The PDK used here is ASAP7 with modified .lib files: the timing, capacitance and power values were changed, while the .lef, .gds and wire RC files are unchanged. All results below are for the modified .lib, and differ from what the original PDK gives.

===== src/rtl/cpu_pipe_pkg.sv =====
// Shared definitions for the 5-stage pipeline: opcodes (shared with
// instruction_decoder), forwarding-select encodings and the scoreboard slot.
package cpu_pipe_pkg;

    // Opcodes as produced/consumed by instruction_decoder.
    localparam logic [5:0] OP_ALU  = 6'b101010;
    localparam logic [5:0] OP_LD   = 6'b100000;
    localparam logic [5:0] OP_SD   = 6'b100001;
    localparam logic [5:0] OP_BEZ  = 6'b100010;
    localparam logic [5:0] OP_BNEZ = 6'b100011;
    localparam logic [5:0] OP_NOP  = 6'b111100;

    // Register address width held in a scoreboard slot (32 GPRs).
    localparam int SB_AW = 5;

    // Operand source selects driven to the ID/EX operand muxes.
    localparam logic [1:0] FWD_RF  = 2'b00;
    localparam logic [1:0] FWD_EX  = 2'b01;
    localparam logic [1:0] FWD_MEM = 2'b10;
    localparam logic [1:0] FWD_WB  = 2'b11;

    // One in-flight destination record per downstream stage.
    typedef struct packed {
        logic             wen;
        logic [SB_AW-1:0] rd;
        logic             is_ld;
    } sb_slot_t;

endpackage


===== src/rtl/hazard_fwd_match.sv =====
// Compares one ID read address against the EX/MEM/WB scoreboard slots and
// returns the operand source select plus a load-use hit against EX.
import cpu_pipe_pkg::*;

module hazard_fwd_match (
    input  logic             used,
    input  logic [SB_AW-1:0] addr,
    input  sb_slot_t         ex,
    input  sb_slot_t         mem,
    input  sb_slot_t         wb,
    output logic [1:0]       fwd,
    output logic             ld_hit
);

    // Only EX's is_ld matters; older loads have their data by MEM/WB.
    logic unused_ld_bits;
    assign unused_ld_bits = mem.is_ld ^ wb.is_ld;

    // Nearest-producer search; a load still in EX cannot forward, so it
    // reports a hit (the top stalls) and leaves the select on the regfile.
    always_comb begin
        fwd    = FWD_RF;
        ld_hit = 1'b0;
        if (used) begin
            if (ex.wen && (ex.rd == addr)) begin
                if (ex.is_ld) ld_hit = 1'b1;
                else          fwd    = FWD_EX;
            end else if (mem.wen && (mem.rd == addr)) begin
                fwd = FWD_MEM;
            end else if (wb.wen && (wb.rd == addr)) begin
                fwd = FWD_WB;
            end
        end
    end

endmodule


===== src/rtl/pipeline_hazard_controller.sv =====
// Pipeline sequencing for IF/ID/EX/MEM/WB: tracks in-flight destinations,
// produces stall/bubble/flush/enable controls and operand forwarding selects,
// and counts non-advancing cycles.
import cpu_pipe_pkg::*;

module pipeline_hazard_controller #(
    parameter int REG_AW      = 5,
    parameter int STALL_CNT_W = 16
) (
    input  logic                   clk,
    input  logic                   reset,
    input  logic                   id_valid,
    input  logic [REG_AW-1:0]      id_rA,
    input  logic [REG_AW-1:0]      id_rB,
    input  logic [REG_AW-1:0]      id_rD,
    input  logic                   id_alu,
    input  logic                   id_sfu,
    input  logic                   id_ld,
    input  logic                   id_sd,
    input  logic                   id_bez,
    input  logic                   id_bnez,
    input  logic                   ex_branch_taken,
    input  logic                   mem_req,
    input  logic                   dmem_ready,
    output logic                   pc_en,
    output logic                   if_id_en,
    output logic                   if_id_flush,
    output logic                   id_ex_flush,
    output logic                   ex_mem_en,
    output logic                   mem_wb_en,
    output logic [1:0]             fwd_a,
    output logic [1:0]             fwd_b,
    output logic [1:0]             fwd_d,
    output logic [STALL_CNT_W-1:0] stall_cycles
);

    // Saturating increment for the performance counter.
    function automatic logic [STALL_CNT_W-1:0] sat_inc(input logic [STALL_CNT_W-1:0] v);
        return (&v) ? v : v + 1'b1;
    endfunction

    sb_slot_t   sb_ex, sb_mem, sb_wb, sb_ex_next;
    logic       use_ab, use_d, id_writes;
    logic       freeze, load_use;
    logic       hit_a, hit_b, hit_d;
    logic [1:0] m_fwd_a, m_fwd_b, m_fwd_d;

    // Operand usage by class; an invalid ID slot reads nothing.
    assign use_ab    = id_valid & (id_alu | id_sfu);
    assign use_d     = id_valid & (id_sd | id_bez | id_bnez);
    assign id_writes = id_alu | id_sfu | id_ld;

    assign freeze   = mem_req & ~dmem_ready;
    assign load_use = hit_a | hit_b | hit_d;

    hazard_fwd_match u_match_a (
        .used(use_ab), .addr(SB_AW'(id_rA)), .ex(sb_ex), .mem(sb_mem), .wb(sb_wb),
        .fwd(m_fwd_a), .ld_hit(hit_a)
    );
    hazard_fwd_match u_match_b (
        .used(use_ab), .addr(SB_AW'(id_rB)), .ex(sb_ex), .mem(sb_mem), .wb(sb_wb),
        .fwd(m_fwd_b), .ld_hit(hit_b)
    );
    hazard_fwd_match u_match_d (
        .used(use_d), .addr(SB_AW'(id_rD)), .ex(sb_ex), .mem(sb_mem), .wb(sb_wb),
        .fwd(m_fwd_d), .ld_hit(hit_d)
    );

    // What enters the EX slot: a write only if ID really issues this cycle.
    assign sb_ex_next = {id_valid & id_writes & ~ex_branch_taken & ~load_use,
                         SB_AW'(id_rD), id_ld};

    // Control outputs by priority: reset, freeze, branch squash, load-use.
    always_comb begin
        pc_en       = 1'b1;
        if_id_en    = 1'b1;
        if_id_flush = 1'b0;
        id_ex_flush = 1'b0;
        ex_mem_en   = 1'b1;
        mem_wb_en   = 1'b1;
        fwd_a       = m_fwd_a;
        fwd_b       = m_fwd_b;
        fwd_d       = m_fwd_d;
        if (!reset) begin
            pc_en       = 1'b0;
            if_id_en    = 1'b0;
            if_id_flush = 1'b1;
            id_ex_flush = 1'b1;
            ex_mem_en   = 1'b0;
            mem_wb_en   = 1'b0;
            fwd_a       = FWD_RF;
            fwd_b       = FWD_RF;
            fwd_d       = FWD_RF;
        end else if (freeze) begin
            pc_en     = 1'b0;
            if_id_en  = 1'b0;
            ex_mem_en = 1'b0;
            mem_wb_en = 1'b0;
        end else if (ex_branch_taken) begin
            if_id_flush = 1'b1;
            id_ex_flush = 1'b1;
        end else if (load_use) begin
            pc_en       = 1'b0;
            if_id_en    = 1'b0;
            id_ex_flush = 1'b1;
        end
    end

    // Scoreboard shift: clears write enables on reset, holds while frozen.
    always_ff @(posedge clk) begin
        if (!reset) begin
            sb_ex.wen  <= 1'b0;
            sb_mem.wen <= 1'b0;
            sb_wb.wen  <= 1'b0;
        end else if (!freeze) begin
            sb_wb  <= sb_mem;
            sb_mem <= sb_ex;
            sb_ex  <= sb_ex_next;
        end
    end

    // Count every cycle in which the PC does not advance.
    always_ff @(posedge clk) begin
        if (!reset)      stall_cycles <= '0;
        else if (!pc_en) stall_cycles <= sat_inc(stall_cycles);
    end

endmodule


===== config.mk =====
export PLATFORM = asap7
export DESIGN_NAME = pipeline_hazard_controller
export DESIGN_NICKNAME = d
export VERILOG_FILES = /design/src/rtl/cpu_pipe_pkg.sv /design/src/rtl/hazard_fwd_match.sv /design/src/rtl/pipeline_hazard_controller.sv
export SDC_FILE = /design/constraint.sdc
export NUM_CORES = 1
export LEC_CHECK = 0
export BC_NLDM_LIB_FILES = /design/modified/asap7sc7p5t_AO_RVT_FF_nldm_211120.lib /design/modified/asap7sc7p5t_INVBUF_RVT_FF_nldm_220122.lib /design/modified/asap7sc7p5t_OA_RVT_FF_nldm_211120.lib /design/modified/asap7sc7p5t_SIMPLE_RVT_FF_nldm_211120.lib /design/modified/asap7sc7p5t_SEQ_RVT_FF_nldm_220123.lib
export BUFFER_PORTS_ARGS = -buffer_cell BUFx2_ASAP7_75t_R
export CELL_PAD_IN_SITES_DETAIL_PLACEMENT = 0
export CELL_PAD_IN_SITES_GLOBAL_PLACEMENT = 1
export CORE_AREA = 1 1 8.5 12.4
export CORNER = BC
export CTS_CLUSTER_SIZE = 8
export DETAILED_ROUTE_END_ITERATION = 7
export DIE_AREA = 0 0 9.5 13.4
export PLACE_DENSITY = 0.87
export SETUP_SLACK_MARGIN = 20.0
export SYNTH_ARGS = -nofsm -noshare
export SYNTH_HDL_FRONTEND = slang
export SYNTH_SLANG_ARGS = --single-unit

===== constraint.sdc =====
# times in ps, capacitances in fF
create_clock -name clk -period 350 [get_ports clk]
set_input_delay 70 -clock clk [delete_from_list [all_inputs] [get_ports clk]]
set_output_delay 70 -clock clk [all_outputs]
set_load 2 [all_outputs]

===== asap7_excerpts/config.mk =====
# Some lines of asap7/config.mk
# The design's config.mk overrides what is set with ?=.
export DONT_USE_CELLS          = *x1p*_ASAP7* *xp*_ASAP7*
export DONT_USE_CELLS          += SDF* ICG*
export IO_PLACER_H             ?= M4
export IO_PLACER_V             ?= M5
export PLACE_DENSITY ?= 0.60
export MIN_ROUTING_LAYER       ?= M2
export MIN_CLK_ROUTING_LAYER   ?= M4
export MAX_ROUTING_LAYER       ?= M7

===== asap7_excerpts/tech.lef =====
# Some lines of asap7/lef/asap7_tech_1x_201209.lef
LAYER M1
  TYPE ROUTING ;
  DIRECTION VERTICAL ;
  PITCH 0.036 ;
  WIDTH 0.018 ;
END M1
LAYER M2
  TYPE ROUTING ;
  DIRECTION HORIZONTAL ;
  WIDTH 0.018 ;
  PITCH 0.045 0.036 ;
END M2
LAYER M3
  TYPE ROUTING ;
  DIRECTION VERTICAL ;
  PITCH 0.036 ;
  WIDTH 0.018 ;
END M3
LAYER M4
  TYPE ROUTING ;
  DIRECTION HORIZONTAL ;
  PITCH 0.048 ;
  WIDTH 0.024 ;
END M4
LAYER M5
  TYPE ROUTING ;
  DIRECTION VERTICAL ;
  PITCH 0.048 ;
  WIDTH 0.024 ;
END M5
LAYER M6
  TYPE ROUTING ;
  DIRECTION HORIZONTAL ;
  PITCH 0.064 ;
  WIDTH 0.032 ;
END M6
LAYER M7
  TYPE ROUTING ;
  DIRECTION VERTICAL ;
  PITCH 0.064 ;
  WIDTH 0.032 ;
  TYPE ROUTING ;
  DIRECTION VERTICAL ;
END M7
# Some lines of asap7/lef/asap7sc7p5t_28_R_1x_220121a.lef
SITE asap7sc7p5t
  CLASS CORE ;
  SIZE 0.054 BY 0.270 ;
END asap7sc7p5t

===== asap7_excerpts/setRC.tcl =====
# Some lines of asap7/setRC.tcl
# Resistance in kohm and capacitance in fF, per um of wire. Final timing uses extracted values instead.
set_layer_rc -layer M2 -resistance 4.62311E-02 -capacitance 1.84542E-01
set_layer_rc -layer M3 -resistance 3.63251E-02 -capacitance 1.53955E-01
set_layer_rc -layer M4 -resistance 2.03083E-02 -capacitance 1.89434E-01
set_layer_rc -layer M5 -resistance 1.93005E-02 -capacitance 1.71593E-01
set_layer_rc -layer M6 -resistance 1.18619E-02 -capacitance 1.76146E-01
set_layer_rc -layer M7 -resistance 1.25311E-02 -capacitance 1.47030E-01
set_wire_rc -signal -resistance 3.23151E-02 -capacitance 1.73323E-01
set_wire_rc -clock -resistance 5.13971E-02 -capacitance 1.44549E-01

===== asap7_excerpts/modified/cells.lib =====
/* Modified .lib (not the original ASAP7 values) */
/* Excerpt of the modified library that the flow read. It holds, for a selection of cell families,
   the type with the most instances after synthesis of the first run. It also covers part of the
   worst setup path after synthesis of the first run. Some of that path's arcs have their delay
   table, with only the index points near the path's slews and loads. Further tables are examples,
   with their first few index points only. Units and nominal conditions, the same in each file, are
   given once. Everything else is left out. */
/* /design/modified/asap7sc7p5t_AO_RVT_FF_nldm_211120.lib (modified) */
library (asap7sc7p5t_AO_RVT_FF_nldm_211120) {
  delay_model : table_lookup;
  capacitive_load_unit (1,ff);
  leakage_power_unit : "1pW";
  time_unit : "1ps";
  voltage_unit : "1V";
  nom_voltage : 0.77;
  lu_table_template (delay_template_7x7_x1) {
    variable_1 : input_net_transition;
    variable_2 : total_output_net_capacitance;
  }
  power_lut_template (power_template_7x7_x1) {
    variable_1 : input_transition_time;
    variable_2 : total_output_net_capacitance;
  }
  cell (AO21x1_ASAP7_75t_R) {
    area : 0.08748;
    leakage_power () {
      value : 110.72;
    }
    pin (Y) {
      direction : output;
      function : "(A1 * A2) + (B)";
      timing () {
        related_pin : "A1";
        timing_sense : positive_unate;
        timing_type : combinational;
        cell_rise (delay_template_7x7_x1) {
          index_1 ("5, 10");
          index_2 ("0.72, 1.44, 2.88");
          values ( \
            "10.7058, 12.6808, 16.2183", \
            "11.4681, 13.4463, 16.9791" \
          );
        }
      }
      internal_power () {
        related_pin : "B";
        when : "(!A1 * !A2)";
        rise_power (power_template_7x7_x1) {
          index_1 ("5, 10, 20");
          index_2 ("0.72, 1.44");
          values ( \
            "0.129546, 0.13564", \
            "0.123325, 0.12834", \
            "0.119683, 0.124229" \
          );
        }
      }
    }
    pin (A1) {
      direction : input;
      capacitance : 0.632408;
      rise_capacitance : 0.632408;
      fall_capacitance : 0.623829;
    }
    pin (A2) {
      direction : input;
      capacitance : 0.646856;
      rise_capacitance : 0.646856;
      fall_capacitance : 0.646681;
    }
    pin (B) {
      direction : input;
      capacitance : 0.647152;
      rise_capacitance : 0.639354;
      fall_capacitance : 0.647152;
    }
  }
}
/* /design/modified/asap7sc7p5t_INVBUF_RVT_FF_nldm_220122.lib (modified) */
library (asap7sc7p5t_INVBUF_RVT_FF_nldm_211120) {
  lu_table_template (delay_template_7x7_x1) {
    variable_1 : input_net_transition;
    variable_2 : total_output_net_capacitance;
  }
  cell (BUFx2_ASAP7_75t_R) {
    area : 0.0729;
    leakage_power () {
      value : 116.551;
    }
    pin (Y) {
      direction : output;
      function : "A";
      timing () {
        related_pin : "A";
        timing_sense : positive_unate;
        timing_type : combinational;
        cell_rise (delay_template_7x7_x1) {
          index_1 ("5, 10");
          index_2 ("1.44, 2.88, 5.76");
          values ( \
            "14.7579, 17.4177, 22.1339", \
            "16.5312, 19.1842, 23.9033" \
          );
        }
      }
    }
    pin (A) {
      direction : input;
      capacitance : 0.571272;
      rise_capacitance : 0.571272;
      fall_capacitance : 0.570939;
    }
  }
  cell (INVx1_ASAP7_75t_R) {
    area : 0.04374;
    leakage_power () {
      value : 38.8133;
    }
    pin (Y) {
      direction : output;
      function : "!A";
      timing () {
        related_pin : "A";
        timing_sense : negative_unate;
        timing_type : combinational;
        cell_rise (delay_template_7x7_x1) {
          index_1 ("5, 10, 20");
          index_2 ("0.72, 1.44");
          values ( \
            "4.58177, 6.32393", \
            "5.88563, 7.80744", \
            "7.73084, 10.2836" \
          );
        }
      }
    }
    pin (A) {
      direction : input;
      capacitance : 0.772599;
      rise_capacitance : 0.772556;
      fall_capacitance : 0.772599;
    }
  }
}
/* /design/modified/asap7sc7p5t_OA_RVT_FF_nldm_211120.lib (modified) */
library (asap7sc7p5t_OA_RVT_FF_nldm_211120) {
  lu_table_template (delay_template_7x7_x1) {
    variable_1 : input_net_transition;
    variable_2 : total_output_net_capacitance;
  }
  cell (OA211x2_ASAP7_75t_R) {
    area : 0.11664;
    leakage_power () {
      value : 121.956;
    }
    pin (Y) {
      direction : output;
      function : "(A1 * B * C) + (A2 * B * C)";
      timing () {
        related_pin : "A2";
        timing_sense : positive_unate;
        timing_type : combinational;
        cell_fall (delay_template_7x7_x1) {
          index_1 ("10, 20");
          index_2 ("1.44, 2.88, 5.76");
          values ( \
            "21.2018, 23.7092, 27.8058", \
            "23.955, 26.4628, 30.5144" \
          );
        }
      }
    }
    pin (A1) {
      direction : input;
      capacitance : 0.660223;
      rise_capacitance : 0.6547;
      fall_capacitance : 0.660223;
    }
    pin (A2) {
      direction : input;
      capacitance : 0.695911;
      rise_capacitance : 0.695482;
      fall_capacitance : 0.695911;
    }
    pin (B) {
      direction : input;
      capacitance : 0.533161;
      rise_capacitance : 0.533161;
      fall_capacitance : 0.524955;
    }
    pin (C) {
      direction : input;
      capacitance : 0.545658;
      rise_capacitance : 0.545658;
      fall_capacitance : 0.535753;
    }
  }
}
/* /design/modified/asap7sc7p5t_SIMPLE_RVT_FF_nldm_211120.lib (modified) */
library (asap7sc7p5t_SIMPLE_RVT_FF_nldm_250407) {
  lu_table_template (delay_template_7x7) {
    variable_1 : input_net_transition;
    variable_2 : total_output_net_capacitance;
  }
  power_lut_template (power_template_7x7) {
    variable_1 : input_transition_time;
    variable_2 : total_output_net_capacitance;
  }
  cell (AND2x2_ASAP7_75t_R) {
    area : 0.08748;
    cell_leakage_power : 97.7868;
    leakage_power () {
      value : 97.7868;
    }
    pin (Y) {
      direction : output;
      function : "(A * B)";
      timing () {
        related_pin : "A";
        timing_sense : positive_unate;
        timing_type : combinational;
        cell_rise (delay_template_7x7) {
          index_1 ("5, 10, 20");
          index_2 ("1.44, 2.88, 5.76");
          values ( \
            "18.6179, 21.8059, 27.3051", \
            "19.8606, 23.0455, 28.5375", \
            "22.0784, 25.2802, 30.7885" \
          );
        }
      }
    }
    pin (A) {
      direction : input;
      capacitance : 0.593803;
      rise_capacitance : 0.593803;
      fall_capacitance : 0.581948;
    }
    pin (B) {
      direction : input;
      capacitance : 0.605862;
      rise_capacitance : 0.604946;
      fall_capacitance : 0.605862;
    }
  }
  cell (NAND2x1_ASAP7_75t_R) {
    area : 0.08748;
    cell_leakage_power : 81.7855;
    leakage_power () {
      value : 81.7855;
    }
    pin (Y) {
      direction : output;
      function : "(!A) + (!B)";
      timing () {
        related_pin : "A";
        timing_sense : negative_unate;
        timing_type : combinational;
        cell_rise (delay_template_7x7) {
          index_1 ("5, 10");
          index_2 ("0.72, 1.44");
          values ( \
            "9.30593, 11.7086", \
            "11.2728, 13.6898" \
          );
        }
      }
    }
    pin (A) {
      direction : input;
      capacitance : 1.03582;
      rise_capacitance : 1.03582;
      fall_capacitance : 1.0035;
    }
    pin (B) {
      direction : input;
      capacitance : 1.03733;
      rise_capacitance : 1.03578;
      fall_capacitance : 1.03733;
    }
  }
  cell (NOR2x1_ASAP7_75t_R) {
    area : 0.08748;
    cell_leakage_power : 68.8093;
    leakage_power () {
      value : 68.8093;
    }
    pin (Y) {
      direction : output;
      function : "(!A * !B)";
      timing () {
        related_pin : "A";
        timing_sense : negative_unate;
        timing_type : combinational;
        cell_rise (delay_template_7x7) {
          index_1 ("5, 10, 20");
          index_2 ("0.72, 1.44");
          values ( \
            "6.24663, 7.9858", \
            "7.36866, 9.16334", \
            "8.8142, 10.9539" \
          );
        }
      }
    }
    pin (A) {
      direction : input;
      capacitance : 1.13302;
      rise_capacitance : 1.09486;
      fall_capacitance : 1.13302;
    }
    pin (B) {
      direction : input;
      capacitance : 1.14836;
      rise_capacitance : 1.14836;
      fall_capacitance : 1.14632;
    }
  }
  cell (OR2x6_ASAP7_75t_R) {
    area : 0.17496;
    pin (Y) {
      direction : output;
      function : "(A) + (B)";
      timing () {
        related_pin : "A";
        timing_sense : positive_unate;
        timing_type : combinational;
        cell_fall (delay_template_7x7) {
          index_1 ("20, 40");
          index_2 ("2.88, 5.76");
          values ( \
            "29.5354, 32.1394", \
            "36.3944, 39.0703" \
          );
        }
      }
    }
    pin (A) {
      direction : input;
      capacitance : 1.17974;
      rise_capacitance : 1.17974;
      fall_capacitance : 1.17877;
    }
    pin (B) {
      direction : input;
      capacitance : 1.1747;
      rise_capacitance : 1.14837;
      fall_capacitance : 1.1747;
    }
  }
  cell (OR3x1_ASAP7_75t_R) {
    area : 0.08748;
    cell_leakage_power : 66.2541;
    leakage_power () {
      value : 66.2541;
    }
    pin (Y) {
      direction : output;
      function : "(A) + (B) + (C)";
      timing () {
        related_pin : "B";
        timing_sense : positive_unate;
        timing_type : combinational;
        cell_fall (delay_template_7x7) {
          index_1 ("10, 20");
          index_2 ("1.44, 2.88");
          values ( \
            "29.6824, 35.2114", \
            "32.5397, 38.0805" \
          );
        }
      }
    }
    pin (A) {
      direction : input;
      capacitance : 0.692917;
      rise_capacitance : 0.692917;
      fall_capacitance : 0.691615;
    }
    pin (B) {
      direction : input;
      capacitance : 0.649978;
      rise_capacitance : 0.637548;
      fall_capacitance : 0.649978;
    }
    pin (C) {
      direction : input;
      capacitance : 0.685044;
      rise_capacitance : 0.671153;
      fall_capacitance : 0.685044;
    }
  }
  cell (XOR2x2_ASAP7_75t_R) {
    area : 0.16038;
    cell_leakage_power : 244.466;
    leakage_power () {
      value : 244.466;
    }
    pin (Y) {
      direction : output;
      function : "(A * !B) + (!A * B)";
      timing () {
        related_pin : "A";
        timing_sense : non_unate;
        timing_type : combinational;
        cell_rise (delay_template_7x7) {
          index_1 ("5, 10, 20");
          index_2 ("1.44, 2.88");
          values ( \
            "29.808, 33.1441", \
            "31.7015, 35.0429", \
            "34.9945, 38.3386" \
          );
        }
      }
      internal_power () {
        related_pin : "B";
        rise_power (power_template_7x7) {
          index_1 ("5, 10, 20");
          index_2 ("1.44, 2.88, 5.76");
          values ( \
            "0.879509, 0.888695, 0.90385", \
            "0.871181, 0.882223, 0.894215", \
            "0.866464, 0.876822, 0.890256" \
          );
        }
      }
    }
    pin (A) {
      direction : input;
      capacitance : 1.03566;
      rise_capacitance : 0.955468;
      fall_capacitance : 1.03566;
    }
    pin (B) {
      direction : input;
      capacitance : 1.12501;
      rise_capacitance : 1.12501;
      fall_capacitance : 1.11821;
    }
  }
}
/* /design/modified/asap7sc7p5t_SEQ_RVT_FF_nldm_220123.lib (modified) */
library (asap7sc7p5t_SEQ_RVT_FF_nldm_220123) {
  lu_table_template (delay_template_7x7) {
    variable_1 : input_net_transition;
    variable_2 : total_output_net_capacitance;
  }
  power_lut_template (passive_power_template_7x1) {
    variable_1 : input_transition_time;
  }
  cell (DFFHQNx1_ASAP7_75t_R) {
    area : 0.2916;
    leakage_power () {
      value : 152.205;
    }
    pin (QN) {
      direction : output;
      function : "IQN";
      timing () {
        related_pin : "CLK";
        timing_sense : non_unate;
        timing_type : rising_edge;
        cell_fall (delay_template_7x7) {
          index_1 ("5, 10");
          index_2 ("1.44, 2.88, 5.76");
          values ( \
            "48.673, 56.5291, 68.5787", \
            "50.7513, 58.6092, 70.6574" \
          );
        }
      }
    }
    pin (CLK) {
      direction : input;
      capacitance : 0.657733;
      rise_capacitance : 0.651986;
      fall_capacitance : 0.657733;
      internal_power () {
        when : "(!D * !QN)";
        fall_power (passive_power_template_7x1) {
          index_1 ("5, 10, 20");
          values ( \
            "0.613148, 0.608199, 0.603794" \
          );
        }
      }
    }
    pin (D) {
      direction : input;
      capacitance : 0.782901;
      rise_capacitance : 0.782901;
      fall_capacitance : 0.780263;
    }
    ff (IQN,IQNN) {
      clocked_on : "CLK";
      next_state : "!D";
    }
  }
}

Results with the modified .lib:
Use of the excerpt's cells after synthesis of the first run
{"cell": "DFFHQNx1", "n": 35, "area_um2": 10.206}
{"cell": "XOR2x2", "n": 28, "area_um2": 4.491}
{"cell": "INVx1", "n": 27, "area_um2": 1.181}
{"cell": "AO21x1", "n": 26, "area_um2": 2.274}
{"cell": "AND2x2", "n": 21, "area_um2": 1.837}
{"cell": "BUFx2", "n": 20, "area_um2": 1.458}
{"cell": "NAND2x1", "n": 17, "area_um2": 1.487}
{"cell": "NOR2x1", "n": 13, "area_um2": 1.137}
{"cell": "OR3x1", "n": 9, "area_um2": 0.787}
{"cell": "OA211x2", "n": 6, "area_um2": 0.700}
{"cell": "OR2x6", "n": 1, "area_um2": 0.175}
{"cell": "types not in the excerpt (20)", "n": 90, "area_um2": 10.323}
{"cell": "all cells", "n": 293, "area_um2": 36.056}

Worst setup path after synthesis of the first run, arc by arc
Ideal clock, no wire load.
{"block": "synth_path_start", "kind": "register to register", "launch_clock_arrival_ps": 0.0}
{"cell": "DFFHQNx1", "pins": "CLK->QN", "edge_in_out": "rise->fall", "input_slew_ps": 0.0, "fanout": 3, "load_cap_fF": 1.91, "cell_delay_ps": 49.1}
{"cell": "OR5x1", "pins": "C->Y", "edge_in_out": "fall->fall", "input_slew_ps": 26.8, "fanout": 3, "load_cap_fF": 2.95, "cell_delay_ps": 54.8}
{"cell": "OR4x2", "pins": "D->Y", "edge_in_out": "fall->fall", "input_slew_ps": 30.0, "fanout": 4, "load_cap_fF": 4.41, "cell_delay_ps": 53.6}
{"cell": "OR2x6", "pins": "A->Y", "edge_in_out": "fall->fall", "input_slew_ps": 26.0, "fanout": 5, "load_cap_fF": 4.08, "cell_delay_ps": 32.7}
{"cell": "OR3x1", "pins": "B->Y", "edge_in_out": "fall->fall", "input_slew_ps": 12.3, "fanout": 2, "load_cap_fF": 2.00, "cell_delay_ps": 32.5}
{"cell": "OR3x1", "pins": "C->Y", "edge_in_out": "fall->fall", "input_slew_ps": 19.9, "fanout": 2, "load_cap_fF": 1.81, "cell_delay_ps": 33.7}
{"cell": "OA211x2", "pins": "A2->Y", "edge_in_out": "fall->fall", "input_slew_ps": 19.2, "fanout": 1, "load_cap_fF": 0.78, "cell_delay_ps": 22.6}
{"block": "synth_capture", "arrival_time_ps": 279.1, "t_required_ps": 336.9, "setup_slack_ps": 57.8}

Results with the modified .lib:
==> metrics.csv, run 1 <==
metric;value;unit
WL M3;390;um
Via Count;2692;
top-area cell type share of the netlist area;28.3;%
Layout fillers;447;
syn_nets;320;
worst slew pin tran;72.4;ps
clock slew seen by the registers of the worst setup and hold paths;23;ps
HP Class;primary input to register;
Starting Density;43.7;%
Worst-Skew Late Latency;51;ps
peak supply drop;3.03;mV
Chip Height;13.4;um
max-cap check violation count;0;
max_slew headroom;77.4;%
worst-path maximum fanout;4;
Total Routing Usage GR;7.50;%
final hold viol count;0;
io pins;55;
clk buf depth;2;
R2R setup slack;47;ps
total core area;82.5;um2
Crit. End Element;output port;
Synth area leaders;DFFHQNx1 28%, XOR2x2 12%, AO21x1 6.3%;
Netlist cell types;31;
Area Growth Syn to Fin;24.1;%
RePlAce Congestion;0.543;
PnR worst setup slack;-10.1;ps
max incr delay on CP;69;ps
Synth area leader;DFFHQNx1;
Fmax;2780;MHz
CP Data Arrival Time;290;ps
RSZ-0062 raised after global routing;yes;
Iter 0 DRT Violations;25;
worst-case reg-to-reg path depth;6;
Residual DRC;0;
register area share after synthesis;28.3;%
crit path to;fwd_d[0];
root buf cell;BUFx4;
M2 WL;260;um
top sig layer;M5;
status;complete, but fails checks;
fraction of layout cells with a size suffix above 1;48.2;%
PortBufs;54;
YS warnings;1;
largest net degree at the start of global routing;29;
total CTS buffers;5;
H-tree depth;2;
sequential cell area;10.3;um2
Post-Syn Area;36.1;um2
Yosys reg bits;35;
setup violators final;3;
Leak;38.3;nW
area of the multi-input gates;23.3;um2
Clock Sinks;35;
Layout Skew;3.44;ps
reg2reg start;stall_cycles[2];
Diodes inserted;0;
Final nets;381;
PnR Total Power;0.423;mW
routed length per instance;1.69;um
final WL;739;um
vias in the first global route;2682;
CP Data Required Time;280;ps
CTS Hold Bufs;0;
minimum clock period;360;ps
syn avg cell area;0.123;um2
post-DR vias/cell;6.16;
failing checks;negative setup slack;
router iterations before antenna repair;2;
die area;127;um2
P per Cell Area;9450;mW/mm2
critical path type;register to output port;
chip width;9.50;um
ANT nets after route;0;
M4 wire length;62;um
slowest stage cell, crit path;DFFHQNx2;
Worst R2R End;stall_cycles[3];
Slew Viols, Final;0;
CTS tree;done;
Syn Inst Count;293;
first-pass GRT wire length;1210;um
startpoint types;register;
worst setup path startpoint;sb_mem[1];
Detailed Place HPWL;598;um
period utilization;103;%
Core Rows;41;
worst hold slack;29.0;ps
GR Overflow Total;0;
crit path cell chain;XNOR2x2 -> OR4x1 -> OR3x1 -> AND4x1 -> AO21x1 -> AND3x1 -> BUFx3;
## area by class of cell
class	instances	share of cell area [%]
multi-input cells	210	52.1
well taps	82	5.34
inverters	28	2.80
clock buffers	7	3.10
clock inverters	1	0.196
flip-flops and latches	35	23.0
repair buffers	74	13.4
## where the power goes
group,switching (mW),internal (mW),total [mW]
clock,0.0687,0.0695,0.138
combinational,0.0599,0.0636,0.124
sequential,0.0191,0.142,0.161
## how the worst min path moves through the flow
stage | from | to | slack (ps) | cells after the start
after floorplan | stall_cycles[15] | stall_cycles[15] | 59 | 2
after global placement | stall_cycles[15] | stall_cycles[15] | 61 | 1
after detailed placement | stall_cycles[15] | stall_cycles[15] | 61 | 1
after CTS | id_ld | sb_ex[0] | 28 | 2
after global routing | id_ld | sb_ex[0] | 27 | 2
final | id_ld | sb_ex[0] | 29 | 2
## cell usage after synthesis (all sizes together)
cell type	number
OR5	2
INV	28
AND4	10
AO32	1
OA31	1
NOR3	1
OR3	11
NAND3	1
BUF	20
NAND2	17
OR4	7
OA222	1
OAI21	3
OR2	5
XNOR2	10
AOI22	1
AOI211	2
OA211	6
AO21	26
OA21	5
DFFHQN	35
AOI21	15
NOR2	13
XOR2	28
AND5	6
AND2	21
AND3	17
## cells in the final DEF (no fill, tap or decap), types with 4 or more instances in the layout
| cell | n |
|---|---|
| NOR2x1 | 13 |
| AO21x1 | 26 |
| INVx1 | 27 |
| AND2x2 | 21 |
| DFFHQNx2 | 7 |
| AOI21x1 | 15 |
| NAND2x1 | 17 |
| BUFx3 | 26 |
| AND3x1 | 17 |
| OR2x2 | 4 |
| OA211x2 | 6 |
| BUFx2 | 45 |
| XNOR2x2 | 10 |
| OA21x2 | 5 |
| DFFHQNx1 | 28 |
| AND4x1 | 10 |
| AND5x1 | 5 |
| OR4x1 | 6 |
| BUFx4 | 5 |
| OR3x1 | 9 |
| XOR2x2 | 28 |
## logic make-up (layout without fill, tap and decap cells)
kind of cell / Yosys count / in the layout / synth area share [%]
and+or+nand+nor: 111 / 111 / 29.0
buffers and inverters: 48 / 110 / 7.48
AOI/OAI and AO/OA: 61 / 61 / 18.3
DFF: 35 / 35 / 28.3
xor gates and xnor gates: 38 / 38 / 16.9
## routing by layer
layer,GRT usage [%],up-vias
M7,0,-
M6,0,0
M5,2.62,0
M4,2.85,25
M3,16.7,121
M2,14.1,1430
M1,-,1116
## sequential cells by signal, indices dropped and copies added (netlist names)
signal / cells
stall_cycles: 16
sb_ex: 7
sb_mem: 6
sb_wb: 6
## worst max-delay path: cells and delay by family (launching register included)
family                    cells  cell delay [ps]
AOI/OAI and AO/OA             1               14
xor gates and xnor gates      1               37
buffers and inverters         1               17
DFF                           1               69
and+or+nand+nor               4              102
## repair_timing
item	in CTS	in global routing
hold endpoints to repair	0	0
pin swaps	17	3
setup buffers	9	4
gates cloned	0	0
endpoints found under the setup margin	9	9
gates resized for setup	22	1
## per-stage QoR
step	area, um2	TNS (ps)	worst slack [ps]	std cells	utilization (%)
after floorplan	36.1	0	57.8	293	-
after global placement	41.5	0	20.1	416	50.4
after detailed placement	41.5	0	20.6	416	50.4
after CTS	44.4	-19.3	-9.66	433	53.8
after global routing	44.7	-58.8	-17.6	437	54.2
final	44.7	-23.2	-10.1	437	54.2
Power figures use the tool's default switching activity.
==> run 2: changes to the inputs <==
--- a/config.mk
+++ b/config.mk
@@ -7,13 +7,13 @@
 export LEC_CHECK = 0
 export BC_NLDM_LIB_FILES = /design/modified/asap7sc7p5t_AO_RVT_FF_nldm_211120.lib /design/modified/asap7sc7p5t_INVBUF_RVT_FF_nldm_220122.lib /design/modified/asap7sc7p5t_OA_RVT_FF_nldm_211120.lib /design/modified/asap7sc7p5t_SIMPLE_RVT_FF_nldm_211120.lib /design/modified/asap7sc7p5t_SEQ_RVT_FF_nldm_220123.lib
 export BUFFER_PORTS_ARGS = -buffer_cell BUFx2_ASAP7_75t_R
-export CELL_PAD_IN_SITES_DETAIL_PLACEMENT = 0
-export CELL_PAD_IN_SITES_GLOBAL_PLACEMENT = 1
-export CORE_AREA = 1 1 8.5 12.4
+export CELL_PAD_IN_SITES_DETAIL_PLACEMENT = 1
+export CELL_PAD_IN_SITES_GLOBAL_PLACEMENT = 2
+export CORE_AREA = 1 1 9.4 13.8
 export CORNER = BC
 export CTS_CLUSTER_SIZE = 8
 export DETAILED_ROUTE_END_ITERATION = 7
-export DIE_AREA = 0 0 9.5 13.4
+export DIE_AREA = 0 0 10.4 14.8
 export PLACE_DENSITY = 0.87
 export SETUP_SLACK_MARGIN = 20.0
 export SYNTH_ARGS = -nofsm -noshare
==> constraint.sdc (replaced) <==
# times in ps, capacitances in fF
create_clock -name clk -period 350 [get_ports clk]
set_input_delay 0 -clock clk [delete_from_list [all_inputs] [get_ports clk]]
set_output_delay 0 -clock clk [all_outputs]
set_load 2 [all_outputs]
Results with the modified .lib:
==> run 2 against run 1 <==
Net effect:
- the run now ends clean
- cell area shrank 0.98%
- via count grew 1.6%
- fmax grew 14%
- sequential share of layout area is essentially flat
- clock skew is essentially flat
- first-iteration DRC count grew 16%
- sequential cell count is the same
- clock-buffer cell count shrank 2
- clock power shrank 34%
- non-clock buffer count grew 11
- highest routed layer unchanged
==> metrics.csv, run 2 (synthesis results as in run 1) <==
metric;value;unit
Crit. End Element;output port;
Fmax;3160;MHz
root buf cell;BUFx4;
HP Class;primary input to register;
startpoint types;register;
Worst-Skew Late Latency;50;ps
net switching power;0.145;mW
vias in the first global route;2859;
Area Growth Syn to Fin;22.9;%
worst hold path cell count;5;
critical path type;register to output port;
Starting Density;33.9;%
M4 wire length;42;um
most common cell after layout, fill and taps aside;BUFx2;
fraction of layout cells with a size suffix above 1;47.8;%
dpl cells;423;
Layout Skew;3.40;ps
worst slew pin tran;151;ps
CP Data Required Time;350;ps
final WL;846;um
sw frac;39.1;%
setup violators final;0;
clock slew seen by the registers of the worst setup and hold paths;23;ps
Via Count;2736;
H-tree depth;2;
worst-case reg-to-reg path depth;6;
RePlAce Congestion;0.524;
WL M3;482;um
max FFs per register;16;
Total Routing Usage GR;7.06;%
largest registers;stall_cycles (16), sb_ex (7);
post-DR vias/cell;5.95;
total core area;106;um2
Chip Height;14.8;um
WHS Endpoint;sb_ex[0];
peak supply drop;2.60;mV
Worst R2R End;stall_cycles[8];
Slew Viols, Final;0;
RSZ-0062 raised after global routing;no;
most frequent cells in the layout;83 x BUFx2, 34 x DFFHQNx1, 28 x XOR2x2;
CTS tree;done;
die area;154;um2
reg2reg start;stall_cycles[2];
io pins;55;
Leak;35.9;nW
P_int;0.226;mW
P per Cell Area;8390;mW/mm2
chip width;10.4;um
CP Data Arrival Time;316;ps
Reg with most FFs;stall_cycles;
PortBufs;54;
total CTS buffers;5;
Diodes inserted;0;
R2R setup slack;46;ps
Residual DRC;0;
Seq pwr share;44.1;%
Detailed Place HPWL;676;um
largest net degree at the start of global routing;29;
ANT nets after route;0;
period utilization;90.4;%
Iter 0 DRT Violations;29;
Final nets;392;
postcts setup bufs;0;
Comb power frac;31.5;%
GR Overflow Total;0;
Clock Sinks;35;
worst-path maximum fanout;22;
final hold viol count;0;
router iterations before antenna repair;4;
M2 WL;290;um
minimum clock period;316;ps
max_slew headroom;52.8;%
Hold Path Origin;id_ld;
setup_tns;0;ps
share of total power in the clock network;24.4;%
first-pass GRT wire length;1350;um
Final Non-Filler Cells;460;
Core Rows;47;
routed length per instance;1.84;um
status;completed;
max-cap check violation count;0;
clk buf depth;2;
==> run 2: area by class of cell <==
class / count / area [um2]
timing repair buffer: 85 / 6.23
fill: 728 / 61.9
inverter: 28 / 1.24
multi-input combinational: 210 / 23.2
clock buffer: 5 / 0.510
sequential: 35 / 10.2
tap: 94 / 2.74
clock inverter: 3 / 0.219
==> run 2: critical path, cell delays in order (launching register included) <==
cell      delay (ps)
DFFHQNx1          77
XOR2x2            42
AND4x1            33
AO32x1            23
OA21x2            37
INVx2             22
BUFx2             25
==> run 2: worst max-delay path by stage <==
stage                          startpoint          endpoint  slack, ps  depth (start not counted)
after floorplan           stall_cycles[2]  stall_cycles[14]         58                          6
after global placement           sb_ex[2]  stall_cycles[13]         43                          7
after detailed placement         sb_ex[2]  stall_cycles[13]         37                          7
after CTS                        sb_ex[2]          if_id_en         28                          6
after global routing             sb_ex[5]          if_id_en         22                          6
final                            sb_ex[5]             pc_en         34                          6
==> run 2: metal layers <==
layer,global-route usage [%],share of wire (%),vias up
M1,-,-,1138
M2,12.5,34,1476
M3,16.9,57,91
M4,2.16,5.0,31
M5,2.32,3.5,0
M6,0,0,0
M7,0,0,-
==> run 2: repair_timing <==
| action | 4_1_cts | 5_1_grt |
|---|---|---|
| hold buffers | 29 | 0 |
| setup endpoints to repair | 0 | 2 |
| resized for setup | 0 | 1 |
| hold endpoints to repair | 14 | 0 |
==> run 2: through the flow <==
step / area, um2 / hold slack (ps) / power, mW / util, % / setup slack (ps)
global route: 44.3 / 1.53 / 0.386 / 41.7 / 22.0
global placement: 41.5 / 15.8 / 0.279 / 39.0 / 42.9
CTS: 44.3 / 0.0141 / 0.375 / 41.7 / 28.4
finish: 44.3 / 1.73 / 0.372 / 41.7 / 33.6
detailed placement: 41.5 / 15.8 / 0.280 / 39.0 / 37.0
floorplan: 36.1 / -0.778 / 0.259 / - / 57.8
==> run 2: power by group through the flow <==
stage          sequential [mW]  clock [mW]  combinational, mW
6_report                 0.164      0.0908              0.117
5_1_grt                  0.165      0.0977              0.123
3_5_place_dp             0.169           0              0.111
4_1_cts                  0.164      0.0930              0.118
3_3_place_gp             0.169           0              0.110
2_1_floorplan            0.156           0              0.103
==> run 3: changes to the inputs <==
--- a/config.mk
+++ b/config.mk
@@ -5,16 +5,18 @@
 export SDC_FILE = /design/constraint.sdc
 export NUM_CORES = 1
 export LEC_CHECK = 0
+export ABC_AREA = 1
 export BC_NLDM_LIB_FILES = /design/modified/asap7sc7p5t_AO_RVT_FF_nldm_211120.lib /design/modified/asap7sc7p5t_INVBUF_RVT_FF_nldm_220122.lib /design/modified/asap7sc7p5t_OA_RVT_FF_nldm_211120.lib /design/modified/asap7sc7p5t_SIMPLE_RVT_FF_nldm_211120.lib /design/modified/asap7sc7p5t_SEQ_RVT_FF_nldm_220123.lib
 export BUFFER_PORTS_ARGS = -buffer_cell BUFx2_ASAP7_75t_R
 export CELL_PAD_IN_SITES_DETAIL_PLACEMENT = 1
 export CELL_PAD_IN_SITES_GLOBAL_PLACEMENT = 2
-export CORE_AREA = 1 1 9.4 13.8
+export CORE_AREA = 1 1 10 14.7
 export CORNER = BC
 export CTS_CLUSTER_SIZE = 8
 export DETAILED_ROUTE_END_ITERATION = 7
-export DIE_AREA = 0 0 10.4 14.8
+export DIE_AREA = 0 0 11 15.7
 export PLACE_DENSITY = 0.87
+export RECOVER_POWER = 100
 export SETUP_SLACK_MARGIN = 20.0
 export SYNTH_ARGS = -nofsm -noshare
 export SYNTH_HDL_FRONTEND = slang
Results with the modified .lib:
==> run 3 against run 2 <==
Net effect:
- hold slack got worse by 0.43 ps
- largest cell class unchanged
- sequential cell count unchanged
- via count increased by 14%
- fmax decreased by 2.4%
- clock power increased by 3.1%
- sequential share of layout area decreased by 2.8 points
- register-to-register slack got worse by 6 ps
==> metrics.csv, run 3 <==
metric;value;unit
status;completed;
worst-path maximum fanout;8;
worst-case reg-to-reg path depth;8;
Total Routing Usage GR;7.47;%
Residual DRC;0;
CTS tree;done;
Via Count;3127;
reg2reg start;stall_cycles[0];
clk buf depth;2;
period utilization;92.6;%
worst slew pin tran;131;ps
Bufs and invs on worst path;2;
most common cell in the netlist;NOR2x1;
slowest stage cell, crit path;DFFHQNx1;
setup_tns;0;ps
Synth area leader;DFFHQNx1;
worst hold slack;1.30;ps
Clock Sinks;35;
R2R setup slack;40;ps
setup violators final;0;
ys async rst share;0;%
Post-synth top cells;65 x NOR2x1, 60 x INVx1, 35 x DFFHQNx1;
Fmax;3090;MHz
syn avg cell area;0.120;um2
total core area;121;um2
GR Overflow Total;0;
io pins;55;
Chip Height;15.7;um
max-cap check violation count;0;
Post-Syn Area;42.7;um2
post-synthesis xor/xnor area fraction;11.3;%
minimum clock period;324;ps
Syn Inst Count;357;
Area Growth Syn to Fin;17.8;%
max_slew headroom;59.1;%
final hold viol count;0;
largest registers;stall_cycles (16), sb_ex (7);
router iterations before antenna repair;3;
WL M3;547;um
Detailed Place HPWL;803;um
Yosys reg bits;35;
Netlist cell types;34;
WHS Endpoint;stall_cycles[15];
Worst path top cell family by delay;flip-flops;
largest net degree at the start of global routing;32;
most frequent cells in the layout;91 x BUFx2, 66 x NOR2x1, 64 x INVx1;
clock slew seen by the registers of the worst setup and hold paths;23;ps
max FFs per register;16;
register area share after synthesis;23.9;%
top-area cell type share of the netlist area;23.9;%
Adder-Cell Fraction of Synth Area;0;%
Worst R2R End;stall_cycles[4];
Starting Density;35.3;%
critical path type;register to output port;
CP Data Required Time;350;ps
HP Class;primary input to register;
largest family of logic cells by synthesized area;simple AND/OR/NAND/NOR gates;
peak supply drop;1.75;mV
startpoint types;register;
post_cts resized;0;
root buf cell;BUFx4;
Synth area leaders;DFFHQNx1 24%, NOR2x1 13%, XOR2x2 8.6%;
max incr delay on CP;85;ps
Hold Path Origin;ex_branch_taken;
Final nets;461;
compound-gate portion of the synthesized area;25.7;%
most common cell after layout, fill and taps aside;BUFx2;
Worst-Skew Late Latency;51;ps
RSZ-0062 raised after global routing;no;
M2 WL;359;um
ANT nets after route;0;
Leak;37.0;nW
Slew Viols, Final;0;
Layout Skew;3.40;ps
P per Cell Area;7790;mW/mm2
Reg with most FFs;stall_cycles;
Crit. End Element;output port;
worst hold path cell count;7;
RePlAce Congestion;0.604;
M4 wire length;68;um
post-DR vias/cell;5.84;
Diodes inserted;0;
CP Data Arrival Time;324;ps
final core utilization;41.6;%
H-tree depth;2;
Main synth FF type;DFFHQNx1;
fraction of layout cells with a size suffix above 1;35.9;%
final WL;1020;um
post-synthesis simple-gate area fraction;26.6;%
YS warnings;1;
routed length per instance;1.90;um
vias in the first global route;3304;
Core Rows;50;
chip width;11;um
syn_nets;384;
PortBufs;54;
Iter 0 DRT Violations;27;
total CTS buffers;5;
first-pass GRT wire length;1630;um
crit path cell chain;XOR2x1 -> NAND2x1 -> NOR3x1 -> OAI21x1 -> OAI21x1 -> AOI21x1 -> BUFx2 -> BUFx2;
die area;173;um2
==> run 3: repair_timing <==
item,in CTS,in global routing
setup buffers,0,0
hold buffers,35,0
endpoints found under the hold margin,20,0
==> run 3: where the power goes <==
group,internal [mW],total [mW],switching (mW),leakage (nW)
Clock,0.0246,0.0936,0.0690,0.685
Combinational,0.0615,0.128,0.0669,30.7
Sequential,0.141,0.170,0.0286,5.69
==> run 3: final cells by class <==
| cell class | count | area (um2) |
|---|---|---|
| multi-input cells | 234 | 26.8 |
| clock inverters | 3 | 0.219 |
| clock buffers | 5 | 0.510 |
| flip-flops and latches | 35 | 10.2 |
| fillers | 851 | 70.7 |
| repair buffers | 92 | 6.72 |
| inverters | 66 | 2.92 |
| well taps | 100 | 2.92 |
==> run 3: kinds of logic after synthesis <==
family,after synthesis
compound gates,96
xor+xnor,30
buf+inv,88
flops,35
simple gates,108
==> run 3: stage by stage <==
| step | instances | setup slack [ps] | power, mW | area (um2) |
|---|---|---|---|---|
| after global placement | 492 | 66.8 | 0.294 | 47.5 |
| final | 535 | 25.9 | 0.392 | 50.3 |
| after CTS | 535 | 31.8 | 0.394 | 50.8 |
| after global routing | 535 | 12.4 | 0.405 | 50.3 |
| after detailed placement | 492 | 64.4 | 0.295 | 47.5 |
| after floorplan | 357 | 102 | 0.278 | 42.7 |
==> run 3: tightest hold or removal path, cell delays in order <==
cell and delay (ps):
BUFx2 11, BUFx2 18, NOR2x1 10, OAI21x1 8, NOR2x1 8, INVx1 7
AOI21x1 6
==> run 3: metal layers <==
layer	up-vias	part of all wire, %	GRT usage [%]
M3	129	54	17.1
M7	-	0	0
M1	1272	-	-
M5	0	4.2	2.79
M4	34	6.7	2.16
M2	1692	35	13.8
M6	0	0	0
==> run 3: worst max path at each step <==
| stage | startpoint | end | slack (ps) | cells past startpoint |
|---|---|---|---|---|
| floorplan | stall_cycles[1] | stall_cycles[3] | 102 | 8 |
| global placement | sb_ex[5] | stall_cycles[6] | 67 | 10 |
| detailed placement | sb_ex[5] | stall_cycles[6] | 64 | 10 |
| CTS | sb_ex[5] | pc_en | 32 | 8 |
| global route | sb_ex[5] | pc_en | 12 | 8 |
| finish | sb_ex[5] | pc_en | 26 | 8 |
